<file path="src/rtl/if_fetch_unit.sv">
// -----------------------------------------------------------------------------
// if_fetch_unit
//   IF stage of the 5-stage MIPS pipeline. Owns the PC, issues one word fetch
//   at a time to instruction memory, and captures returned words in the IF/ID
//   register. A 1-entry skid buffer absorbs the word that lands while ID is
//   stalled. A redirect from ID (no delay slots) squashes wrong-path fetches;
//   a request already on the bus is drained in KILL with its address frozen.
//
// Ports
//   clk           in   1   rising-edge clock
//   rst_n         in   1   asynchronous active-low reset
//   stall         in   1   ID holds its instruction this cycle
//   redirect      in   1   ID: taken branch / jump / jr, load redirect_npc
//   redirect_npc  in  30   next-PC word address [31:2]
//   imem_req      out  1   fetch request valid
//   imem_addr     out 30   fetch word address [31:2]
//   imem_ready    in   1   imem_rdata valid; completes the request
//   imem_rdata    in  32   instruction word
//   id_valid      out  1   IF/ID holds a valid instruction
//   id_instr      out 32   IF/ID instruction
//   id_pc         out 30   IF/ID PC+1 (word address after the instruction)
// -----------------------------------------------------------------------------
module if_fetch_unit #(
  parameter logic [31:0] RESET_PC = 32'h0000_3000
) (
  input  logic        clk,
  input  logic        rst_n,
  input  logic        stall,
  input  logic        redirect,
  input  logic [29:0] redirect_npc,
  output logic        imem_req,
  output logic [29:0] imem_addr,
  input  logic        imem_ready,
  input  logic [31:0] imem_rdata,
  output logic        id_valid,
  output logic [31:0] id_instr,
  output logic [29:0] id_pc
);

  localparam logic [1:0] S_IDLE  = 2'd0;
  localparam logic [1:0] S_FETCH = 2'd1;
  localparam logic [1:0] S_KILL  = 2'd2;

  localparam logic [29:0] RESET_WA = RESET_PC[31:2];

  logic [1:0]  r_state;
  logic [29:0] r_pc;
  logic [29:0] r_kill_addr;
  logic        r_skid_valid;
  logic [31:0] r_skid_instr;
  logic [29:0] r_skid_pc;
  logic        r_id_valid;
  logic [31:0] r_id_instr;
  logic [29:0] r_id_pc;

  logic        w_redir;
  logic        w_adv;
  logic        w_accept;
  logic [29:0] w_pc_inc;

  // A redirect seen while stalled is dropped; ID re-asserts it once released.
  assign w_redir  = redirect & ~stall;
  assign w_adv    = ~r_id_valid | ~stall;
  assign w_accept = (r_state == S_FETCH) & imem_req & imem_ready;
  assign w_pc_inc = r_pc + 30'd1;

  always_comb begin
    imem_req  = 1'b0;
    imem_addr = r_pc;
    case (r_state)
      S_FETCH: imem_req = ~r_skid_valid;
      S_KILL: begin
        imem_req  = 1'b1;
        imem_addr = r_kill_addr;
      end
      default: imem_req = 1'b0;
    endcase
  end

  assign id_valid = r_id_valid;
  assign id_instr = r_id_instr;
  assign id_pc    = r_id_pc;

  // FSM. Only a redirect that catches a request still waiting on the bus
  // needs KILL; one completing in the same cycle is simply not accepted.
  always_ff @(posedge clk or negedge rst_n) begin
    if (!rst_n) begin
      r_state     <= S_IDLE;
      r_kill_addr <= '0;
    end else begin
      case (r_state)
        S_IDLE: r_state <= S_FETCH;
        S_FETCH: begin
          if (w_redir & imem_req & ~imem_ready) begin
            r_state     <= S_KILL;
            r_kill_addr <= r_pc;
          end
        end
        S_KILL: begin
          if (imem_ready) r_state <= S_FETCH;
        end
        default: r_state <= S_IDLE;
      endcase
    end
  end

  always_ff @(posedge clk or negedge rst_n) begin
    if (!rst_n) begin
      r_pc <= RESET_WA;
    end else if (w_redir) begin
      r_pc <= redirect_npc;
    end else if (w_accept) begin
      r_pc <= w_pc_inc;
    end
  end

  // IF/ID and skid. Redirect implies ~stall, hence adv, so the ~adv branch
  // never has to consider a squash. An accept cannot coincide with a full
  // skid because the request is withheld while the skid holds a word.
  always_ff @(posedge clk or negedge rst_n) begin
    if (!rst_n) begin
      r_id_valid   <= 1'b0;
      r_id_instr   <= '0;
      r_id_pc      <= RESET_WA;
      r_skid_valid <= 1'b0;
      r_skid_instr <= '0;
      r_skid_pc    <= '0;
    end else if (w_adv) begin
      if (w_redir) begin
        r_id_valid   <= 1'b0;
        r_skid_valid <= 1'b0;
      end else if (r_skid_valid) begin
        r_id_valid   <= 1'b1;
        r_id_instr   <= r_skid_instr;
        r_id_pc      <= r_skid_pc;
        r_skid_valid <= 1'b0;
      end else if (w_accept) begin
        r_id_valid <= 1'b1;
        r_id_instr <= imem_rdata;
        r_id_pc    <= w_pc_inc;
      end else begin
        r_id_valid <= 1'b0;
      end
    end else if (w_accept) begin
      r_skid_valid <= 1'b1;
      r_skid_instr <= imem_rdata;
      r_skid_pc    <= w_pc_inc;
    end
  end

endmodule

</file>
<file path="config.mk">
export PLATFORM = ihp-sg13g2
export DESIGN_NAME = if_fetch_unit
export DESIGN_NICKNAME = d
export VERILOG_FILES = /design/src/rtl/if_fetch_unit.sv
export SDC_FILE = /design/constraint.sdc
export NUM_CORES = 1
export LEC_CHECK = 0
export CAP_MARGIN = 20
export CORE_ASPECT_RATIO = 1.25
export CORE_MARGIN = 20
export CORE_UTILIZATION = 62
export CTS_CLUSTER_SIZE = 7
export DETAILED_ROUTE_END_ITERATION = 7
export DONT_BUFFER_PORTS = 1
export PLACE_DENSITY = 0.91
export SETUP_SLACK_MARGIN = 0.02
export SLEW_MARGIN = 20
export SYNTH_ARGS = -nofsm -noshare
export SYNTH_HDL_FRONTEND = slang
export SYNTH_SLANG_ARGS = --single-unit
</file>
<file path="constraint.sdc">
create_clock -name clk -period 2.8 [get_ports clk]
set_clock_uncertainty 0.05 [all_clocks]
set_input_delay 0.14 -clock clk [delete_from_list [all_inputs] [get_ports clk]]
set_output_delay 0.14 -clock clk [all_outputs]
set_load 0.02 [all_outputs]
</file>
==> run_results.csv, run 1 <==
group,metric,value,unit
status,status,"complete, but fails checks",
status,violations,"negative hold slack, max-fanout violations",
final_layout,drive_gt1_share,5.871,%
yosys,synth_cell_types,33,
worst_setup_path,r2r_setup_slack,0.53,ns
pwr,leakage,640.8,nW
worst_setup_path,r2r_cells,7,
cts,post-cts-setup-buffers,0,
timing,fin_crit_sh,80.96,%
final_layout,fin_nets,1121,
place,port-buffer-count,0,
cts,cts_tree,"built",
pwr,p_sw_share,22.75,%
place,dp_hpwl,24050,um
global_routing,grt_remaining_overflow,0,
worst_setup_path,cpMaxStageDelayCell,"dlygate4sd3_1",
cts,clkSlewWorstSetupHoldPaths,0.03,ns
place,dpl_worst_slack,1.049,ns
timing,fmax,441.1,MHz
timing,slew_headroom,81.89,%
yosys,yosys.area.top_type,"dfrbpq_1",
worst_setup_path,crit_arrival,2.47,ns
cts,hold_buffers,69,
global_routing,grt_max_degree,102,
floorplan,io_pins,161,
yosys,synth_ff_type,"dfrbpq_1",
global_routing,grt_usage,10.71,%
timing,grt_setup_unrepaired,"no",
pwr,total_power,0.009327,W
hold_path,hold_class,"in -> async",
yosys,ys_seq_area_share,53.42,%
route,avgRoutedWirePerCell,33.66,um
final_layout,stdcell_area,19460,um^2
worst_setup_path,crit_chain,"nand3_1 > or4_1 > buf_1 > nor4_1 > xnor2_1 > o21ai_1 > dlygate4sd3_1",
route,drt_first_iter_violations,578,
route,vias,7511,
cts,cts_resized,0,
pwr,seqPwrFrac,60.1,%
cts,clockBufferDepth,3,
floorplan,design.core.area,27000,um^2
route,drc,0,
global_routing,antenna_found_initial,0,
global_routing,grt_pass1_vias,7154,
timing,drv_fanout,1,
global_routing,grt_pass1_wl,52470,um
worst_setup_path,rr_endpoint,"r_pc[22]$_DFFE_PN0P_",
floorplan,rows,48,
yosys,syn_nets,1006,
yosys,synth_area,17240,um^2
yosys,yosys_warnings,1,
pwr,powerDensity,479.3,nW/um^2
global_routing,grt_use_metal3,15.44,%
pwr,p_switching,0.002122,W
global_routing,grt_use_metal2,28.65,%
timing,finalMaxSlewViolations,0,
cts,htreeDepth,5,
route,drtAntennaViolNets,0,
worst_setup_path,critPathMaxFanout,8,
floorplan,dieArea,42830,um^2
worst_setup_path,required,3.00,ns
floorplan,die-width,189.2,um
flow_run,drv_cap,0,
timing,worst_slew_pin_slew,0.4540,ns
floorplan,tapcell.inserted,0,
pwr,p_int,0.007204,W
yosys,avgSynthCellArea,18.36,um^2
timing,hold_violations,99,
timing,finalSetupViolCount,0,
cts,numCtsBuffers,49,
worst_setup_path,critPathKind,"reg -> reg",
timing,setup-tns-final,0,ns
worst_setup_path,worstReg2RegStart,"r_pc[1]$_DFFE_PN0P_",
pwr,p_clk_share,27.1,%
cts,cts-root-buf,"buf_8",
timing,min_period,2.267,ns
route,vias_per_cell,7.113,
pwr,combPwrFrac,12.8,%
route,drt-pass1-iter-count,4,
worst_setup_path,cpPeakStageDelay,0.40,ns
place,gp_congestion,0.5379,
final_layout,area_growth,12.86,%
cts,clkLatencyLatePin,0.37,ns
yosys,ys_ff_latch,188,
yosys,synthCells,939,
final_layout,diodes,0,
timing,setup_ws,0.5331,ns
worst_setup_path,endpoint_kind,"flip-flop",
timing,hold_ws,-0.1347,ns
cts,cts.sink_count,188,
global_routing,busiest_layer,"Metal2",
route,drt-total-wl,35540,um
place,place_area,16690,um^2
worst_setup_path,critPathLaunchType,"flip-flop",
pwr,ir_drop,0.005572,V
floorplan,start_util,63.86,%
yosys,synth_top_area_share,53.42,%
global_routing,metal4_usage,0.3650,%
yosys,synth_area_leaders,"dfrbpq_1, mux2_1, o21ai_1, nand2_1, a21oi_1",
floorplan,die_y,226.4,um
worst max-delay path by stage:
stage,startpoint,to,slack [ns]
after floorplan,r_pc[2]$_DFFE_PN0P_,r_skid_pc[29]$_DFFE_PN0P_,1.53
after global placement,r_state[0]$_DFFE_PN0P_,r_skid_instr[6]$_DFFE_PN0P_,1.05
after detailed placement,r_pc[1]$_DFFE_PN0P_,id_pc[24]$_DFFE_PN0P_,1.05
after CTS,rst_n,r_skid_instr[9]$_DFFE_PN0P_,0.34
after global routing,r_pc[1]$_DFFE_PN0P_,r_pc[22]$_DFFE_PN0P_,0.45
final,r_pc[1]$_DFFE_PN0P_,r_pc[22]$_DFFE_PN0P_,0.53
critical path: cells and delay by family (launching register included):
| family | cells | cell delay (ns) |
|---|---|---|
| AND/OR/NAND/NOR | 3 | 1.02 |
| XOR/XNOR | 1 | 0.19 |
| AO/OA/AOI/OAI | 1 | 0.08 |
| flip-flops | 1 | 0.26 |
| buffers and inverters | 2 | 0.55 |
synth_stat cells, drive strengths merged, types with 3 or more instances:
cell	count
nor4	11
buf	99
nor3	19
or4	5
nand4	21
a21o	4
a21oi	62
o21ai	129
nor2	29
a22oi	5
dfrbpq	188
and4	3
nand2	123
and3	12
mux2	82
inv	13
nand2b	11
xor2	35
and2	38
xnor2	21
nand3	21
placed cells by master (no fill, tap or decap), types with 6 or more instances in the layout:
cell / instances
dfrbpq_1: 188
o21ai_1: 129
nand2_1: 122
buf_1: 92
mux2_1: 82
dlygate4sd3_1: 69
a21oi_1: 62
and2_1: 38
xor2_1: 35
buf_8: 33
nor2_1: 25
nand3_1: 21
xnor2_1: 21
nand4_1: 21
nor3_1: 18
inv_1: 17
buf_16: 16
and3_1: 12
nand2b_1: 11
nor4_1: 6
registers in the layout, indices dropped and copies added, names as in the netlist:
signal,count
r_skid_instr,32
r_state,2
r_skid_valid,1
r_kill_addr,30
r_skid_pc,30
id_instr,32
id_valid,1
id_pc,30
r_pc,30
metrics by stage:
step | std cells | utilization [%] | hold WS (ns)
after floorplan | 939 | - | 0.1726
after global placement | 918 | 61.81 | 0.1766
after detailed placement | 918 | 61.81 | 0.1791
after CTS | 1040 | 71.64 | 0.01019
after global routing | 1056 | 72.07 | 0.003616
final | 1056 | 72.07 | -0.1347
routing by layer:
layer | vias to the layer above | wire (um)
Metal5 | - | 18
Metal3 | 329 | 14800
Metal1 | 3601 | -
Metal2 | 3579 | 18620
Metal4 | 2 | 2101
cells by family (layout without fill, tap and decap cells):
| family | Yosys count | after routing | share of synthesized area (%) |
|---|---|---|---|
| and+or+nand+nor | 300 | 300 | 15.58 |
| muxes | 82 | 82 | 8.630 |
| xor gates and xnor gates | 56 | 56 | 4.715 |
| AOI/OAI and AO/OA | 201 | 201 | 10.74 |
| DFF | 188 | 188 | 53.42 |
| buffers and inverters | 112 | 229 | 6.914 |
cell type report:
class                   instances  area [um^2]
clock buffers                  49         1504
inverters                      13        70.76
repair buffers                163         1813
multi-input cells             639         6838
fillers                      1046         7541
flip-flops and latches        188         9210
clock inverters                 4        21.77
power by group through the flow:
stage / combinational [W] / clock (W) / sequential, W
6_report: 0.00119 / 0.00253 / 0.00561
4_1_cts: 0.00117 / 0.00253 / 0.00562
3_5_place_dp: 0.00107 / 0 / 0.00563
5_1_grt: 0.00132 / 0.00264 / 0.00569
2_1_floorplan: 0.00101 / 0 / 0.00539
3_3_place_gp: 0.00102 / 0 / 0.00560
No activity file was read; power rests on OpenSTA's default activity.
==> run 2: changes to the inputs <==
ABC_AREA = 1   (was default)
CORE_UTILIZATION = 56   (was 62)
PLACE_DENSITY = 0.87   (was 0.91)
clock period = 1.9 ns   (was 2.8 ns; I/O delays follow)
==> run_results.csv, run 2 <==
group,metric,value,unit
timing,finalMaxSlewViolations,0,
worst_setup_path,cpPeakStageDelay,0.20,ns
route,drt-total-wl,37000,um
timing,drv_fanout,2,
place,dpl_worst_slack,-0.4033,ns
global_routing,grt_pass1_vias,7627,
floorplan,rows,49,
floorplan,die-width,190.9,um
timing,slew_headroom,81.40,%
route,drt-pass1-iter-count,5,
yosys,synthCells,955,
worst_setup_path,crit_chain,"nand2_2 > nor3_2 > buf_2 > nand4_1 > buf_2 > nor3_2 > nand4_1 > buf_2 > nor3_2 > nand4_1 > nor3_2 > nand4_1 > nor3_2 > nand4_1 > buf_1 > a21oi_1 > o21ai_1",
route,vias_per_cell,6.862,
yosys,avgSynthCellArea,16.68,um^2
cts,clockBufferDepth,3,
cts,clkSlewWorstSetupHoldPaths,0.03,ns
final_layout,stdcell_area,19570,um^2
final_layout,fin_util,70.32,%
global_routing,grt_max_degree,189,
worst_setup_path,endpoint_kind,"flip-flop",
yosys,synth_ff_type,"dfrbpq_1",
route,drtAntennaViolNets,0,
yosys,yosys_warnings,1,
cts,cts_tree,"built",
floorplan,io_pins,161,
final_layout,fin_nets,1246,
timing,setup_ws,-0.4827,ns
final_layout,final_cell_mix,"dfrbpq_1, o21ai_1, buf_1",
place,gp_congestion,0.5444,
worst_setup_path,crit_path_start,"r_pc[1]$_DFFE_PN0P_",
route,drt_first_iter_violations,631,
worst_setup_path,worstReg2RegStart,"r_pc[1]$_DFFE_PN0P_",
global_routing,grt_remaining_overflow,0,
yosys,synth_area_leaders,"dfrbpq_1, o21ai_1, nand2_1, a21oi_1, mux2_1",
pwr,combPwrFrac,20.3,%
yosys,ys_seq_area_share,57.82,%
yosys,synth_top_cells_by_count,"dfrbpq_1, o21ai_1, nand2_1",
pwr,seqPwrFrac,56.3,%
final_layout,diodes,0,
final_layout,fill_cells,1100,
worst_setup_path,crit_arrival,2.58,ns
cts,htreeDepth,5,
worst_setup_path,critPathKind,"reg -> reg",
timing,setup-tns-final,-14.05,ns
cts,cts.sink_count,188,
pwr,p_int,0.01163,W
status,violations,"negative hold slack, max-fanout violations, negative setup slack",
yosys,syn_nets,1022,
final_layout,seqCellArea,9215,um^2
timing,hold_ws,-0.1887,ns
worst_setup_path,critPathLaunchType,"flip-flop",
yosys,synth_area,15930,um^2
route,vias,8104,
floorplan,dieArea,43620,um^2
place,dp_hpwl,23540,um
timing,fin_crit_sh,125.4,%
yosys,synth_cell_types,26,
pwr,powerDensity,816.0,nW/um^2
timing,min_period,2.383,ns
route,avgRoutedWirePerCell,31.33,um
floorplan,tapcell.inserted,0,
status,status,"complete, but fails checks",
hold_path,hold_class,"in -> async",
pwr,total_power,0.01597,W
worst_setup_path,crit_buf_inv,4,
global_routing,grt_usage,11.21,%
timing,fmax,419.7,MHz
worst_setup_path,cpMaxStageDelayCell,"dfrbpq_2",
timing,hold_violations,163,
yosys,ys_ff_latch,188,
floorplan,design.core.area,27830,um^2
global_routing,grt_pass1_wl,55790,um
route,drc,0,
final_layout,drive_gt1_share,10.92,%
floorplan,die_y,228.6,um
worst_setup_path,required,2.10,ns
timing,worst_slew_pin_slew,0.4663,ns
yosys,yosys.area.top_type,"dfrbpq_1",
cts,cts-root-buf,"buf_8",
global_routing,antenna_found_initial,0,
yosys,synth_top_area_share,57.82,%
worst_setup_path,crit_family,"simple AND/OR/NAND/NOR gates",
pwr,p_sw_share,27.17,%
place,port-buffer-count,0,
floorplan,start_util,57.24,%
final_layout,layout_commonest_cell,"dfrbpq_1",
cts,clkLatencyLatePin,0.37,ns
pwr,ir_drop,0.01057,V
pwr,p_switching,0.004339,W
pwr,p_clk_share,23.5,%
final_layout,multi_input_comb_area,5750,um^2
place,place_area,16500,um^2
worst_setup_path,critPathMaxFanout,3,
final_layout,area_growth,22.85,%
flow_run,drv_cap,0,
cts,numCtsBuffers,49,
timing,grt_setup_unrepaired,"yes",
pwr,leakage,698.5,nW
yosys,yosysMostFrequentCell,"dfrbpq_1",
timing,finalSetupViolCount,44,
[run 2: area by class of cell]
| class | count | area share, % |
|---|---|---|
| timing repair buffer | 235 | 12.53 |
| multi-input combinational | 594 | 29.38 |
| sequential | 188 | 47.09 |
| inverter | 111 | 3.199 |
| clock inverter | 4 | 0.1113 |
| clock buffer | 49 | 7.687 |
[run 2: power by group through the flow]
stage	Combinational, W	Clock, W	Sequential (W)
after floorplan	0.00213	0	0.00867
after global placement	0.00267	0	0.00892
after detailed placement	0.00281	0	0.00897
after CTS	0.00304	0.00373	0.00896
after global routing	0.00358	0.00392	0.00912
final	0.00324	0.00375	0.00898
[run 2: final timing paths]
kind / cells past startpoint / slack (ns) / endpoint
worst max register to register: 17 / -0.48 / id_pc[27]$_DFFE_PN0P_
worst min-delay path: 0 / -0.19 / r_kill_addr[14]$_DFFE_PN0P_
max in group asynchronous: 1 / 1.27 / r_kill_addr[10]$_DFFE_PN0P_
min in group clk: 2 / 0.15 / r_pc[11]$_DFFE_PN1P_
worst max-delay path: 17 / -0.48 / id_pc[27]$_DFFE_PN0P_
worst min register to register: 2 / 0.24 / r_kill_addr[4]$_DFFE_PN0P_
[run 2: cell families (layout without fill, tap and decap cells)]
logic type	count (synthesis)	count (layout)	synth area share [%]
xor gates and xnor gates	16	16	1.458
and+or+nand+nor	261	261	12.83
AOI/OAI and AO/OA	282	282	16.85
buffers and inverters	173	399	7.051
DFF	188	188	57.82
muxes	35	35	3.987
[run 2: worst register-to-register path, delay by kind of cell, from the launching register on]
kind,cells,stage delay [ns]
compound gates,2,0.15
buf+inv,4,0.48
flops,1,0.20
simple gates,11,1.38
[run 2: repair_timing]
action,4_1_cts,5_1_grt
hold buffers,67,1
resized for setup,32,29
hold endpoints to repair,201,14
pin swaps,7,7
setup endpoints to repair,38,50
setup buffers,34,11
[run 2: routing by layer]
metal / GRT usage [%] / routed length [um]
Metal2: 30.30 / 18970
Metal3: 15.32 / 14760
Metal4: 1.158 / 3234
Metal5: 0 / 31
[run 2: stage by stage]
stage	instances	hold slack [ns]
after CTS	1183	-0.1262
after detailed placement	1030	0.1333
after floorplan	955	0.1266
after global placement	1030	0.1287
after global routing	1181	-0.1428
final	1181	-0.1887
==> run 3: changes to the inputs <==
SETUP_SLACK_MARGIN = default   (was 0.02)
==> run_results.csv, run 3 (same netlist as run 2, synthesis figures left out) <==
group,metric,value,unit
status,status,"complete, but fails checks",
status,violations,"negative hold slack, max-fanout violations, negative setup slack",
worst_setup_path,crit_buf_inv,4,
timing,finalMaxSlewViolations,0,
global_routing,grt_max_degree,189,
worst_setup_path,crit_chain,"nand2_2 > nor3_2 > buf_2 > nand4_1 > buf_2 > nor3_2 > nand4_1 > buf_2 > nor3_2 > nand4_1 > nor3_2 > nand4_1 > nor3_2 > nand4_1 > buf_1 > a21oi_1 > o21ai_1",
timing,hold_violations,163,
floorplan,io_pins,161,
timing,slew_headroom,81.40,%
final_layout,layout_commonest_cell,"dfrbpq_1",
timing,fmax,419.7,MHz
cts,cts.sink_count,188,
floorplan,design.core.area,27830,um^2
timing,setup_ws,-0.4827,ns
floorplan,dieArea,43620,um^2
route,drt-pass1-iter-count,5,
pwr,combPwrFrac,20.3,%
timing,min_period,2.383,ns
timing,finalSetupViolCount,44,
route,vias_per_cell,6.862,
route,drt-total-wl,37000,um
pwr,leakage,698.5,nW
global_routing,grt_pass1_vias,7627,
pwr,p_sw_share,27.17,%
timing,worst_slew_pin_slew,0.4663,ns
route,drc,0,
worst_setup_path,critPathMaxFanout,3,
route,avgRoutedWirePerCell,31.33,um
place,gp_congestion,0.5444,
floorplan,die-width,190.9,um
final_layout,fin_nets,1246,
pwr,ir_drop,0.01057,V
pwr,powerDensity,816.0,nW/um^2
worst_setup_path,crit_arrival,2.58,ns
place,port-buffer-count,0,
timing,setup-tns-final,-14.05,ns
timing,hold_ws,-0.1887,ns
cts,clkLatencyLatePin,0.37,ns
place,place_area,16500,um^2
pwr,seqPwrFrac,56.3,%
worst_setup_path,cpPeakStageDelay,0.20,ns
global_routing,grt_remaining_overflow,0,
worst_setup_path,endpoint_kind,"flip-flop",
flow_run,drv_cap,0,
pwr,p_clk_share,23.5,%
floorplan,rows,49,
route,drtAntennaViolNets,0,
place,dpl_worst_slack,-0.4033,ns
final_layout,drive_gt1_share,10.92,%
cts,clockBufferDepth,3,
final_layout,diodes,0,
worst_setup_path,critPathKind,"reg -> reg",
hold_path,hold_class,"in -> async",
final_layout,final_cell_mix,"dfrbpq_1, o21ai_1, buf_1",
worst_setup_path,crit_family,"simple AND/OR/NAND/NOR gates",
route,drt_first_iter_violations,631,
worst_setup_path,cpMaxStageDelayCell,"dfrbpq_2",
timing,drv_fanout,2,
timing,fin_crit_sh,125.4,%
global_routing,grt_pass1_wl,55790,um
worst_setup_path,critPathLaunchType,"flip-flop",
cts,htreeDepth,5,
floorplan,tapcell.inserted,0,
pwr,p_int,0.01163,W
place,dp_hpwl,23540,um
global_routing,grt_usage,11.21,%
cts,cts-root-buf,"buf_8",
pwr,p_switching,0.004339,W
cts,cts_tree,"built",
timing,grt_setup_unrepaired,"yes",
final_layout,area_growth,22.85,%
route,vias,8104,
floorplan,die_y,228.6,um
cts,clkSlewWorstSetupHoldPaths,0.03,ns
floorplan,start_util,57.24,%
final_layout,stdcell_area,19570,um^2
worst_setup_path,required,2.10,ns
global_routing,antenna_found_initial,0,
cts,numCtsBuffers,49,
[run 3: per-stage QoR]
stage / hold slack [ns] / power, W / cells / utilization [%]
after global routing: -0.1428 / 0.01662 / 1181 / 70.32
after global placement: 0.1287 / 0.01159 / 1030 / 59.30
after detailed placement: 0.1333 / 0.01178 / 1030 / 59.30
after CTS: -0.1262 / 0.01573 / 1183 / 70.03
after floorplan: 0.1266 / 0.01080 / 955 / -
final: -0.1887 / 0.01597 / 1181 / 70.32
[run 3: area by class of cell]
type | count | area (um^2)
flip-flops and latches | 188 | 9215
fillers | 1100 | 8259
multi-input cells | 594 | 5750
repair buffers | 235 | 2451
clock buffers | 49 | 1504
inverters | 111 | 626.0
clock inverters | 4 | 21.77
[run 3: worst register-to-register path, stage by stage (launching register included)]
cell	delay (ns)
dfrbpq_2	0.20
nand2_2	0.07
nor3_2	0.12
buf_2	0.11
nand4_1	0.16
buf_2	0.14
nor3_2	0.10
nand4_1	0.11
buf_2	0.11
nor3_2	0.08
nand4_1	0.15
nor3_2	0.15
nand4_1	0.20
nor3_2	0.11
nand4_1	0.13
buf_1	0.12
a21oi_1	0.09
o21ai_1	0.06
[run 3: metal layers]
| metal | GRT usage (%) | up-vias | wire length, um | share of wire, % |
|---|---|---|---|---|
| Metal1 | - | 3762 | - | - |
| Metal2 | 30.30 | 3792 | 18970 | 51 |
| Metal3 | 15.32 | 543 | 14760 | 40 |
| Metal4 | 1.158 | 7 | 3234 | 8.7 |
| Metal5 | 0 | - | 31 | 0.084 |
[run 3: worst paths after layout]
check                                      startpoint                          end  slack, ns  cells after the start
min in group clk                     redirect_npc[11]         r_pc[11]$_DFFE_PN1P_       0.15                      2
min reg2reg                r_kill_addr[4]$_DFFE_PN0P_   r_kill_addr[4]$_DFFE_PN0P_       0.24                      2
min                                             rst_n  r_kill_addr[14]$_DFFE_PN0P_      -0.19                      0
max in group asynchronous                       rst_n  r_kill_addr[10]$_DFFE_PN0P_       1.27                      1
max                               r_pc[1]$_DFFE_PN0P_        id_pc[27]$_DFFE_PN0P_      -0.48                     17
max reg2reg                       r_pc[1]$_DFFE_PN0P_        id_pc[27]$_DFFE_PN0P_      -0.48                     17
[run 3: power by group through the flow]
stage / Sequential, W / Combinational [W] / Clock [W]
after floorplan: 0.00867 / 0.00213 / 0
after global placement: 0.00892 / 0.00267 / 0
after detailed placement: 0.00897 / 0.00281 / 0
after CTS: 0.00896 / 0.00304 / 0.00373
after global routing: 0.00912 / 0.00358 / 0.00392
final: 0.00898 / 0.00324 / 0.00375
[run 3: repair_timing]
| action | in CTS | in global routing |
|---|---|---|
| setup buffers | 34 | 11 |
| resized for setup | 32 | 29 |
| hold buffers | 67 | 1 |
| endpoints found under the hold margin | 201 | 14 |
| endpoints found under the setup margin | 38 | 49 |
| pin swaps | 7 | 7 |
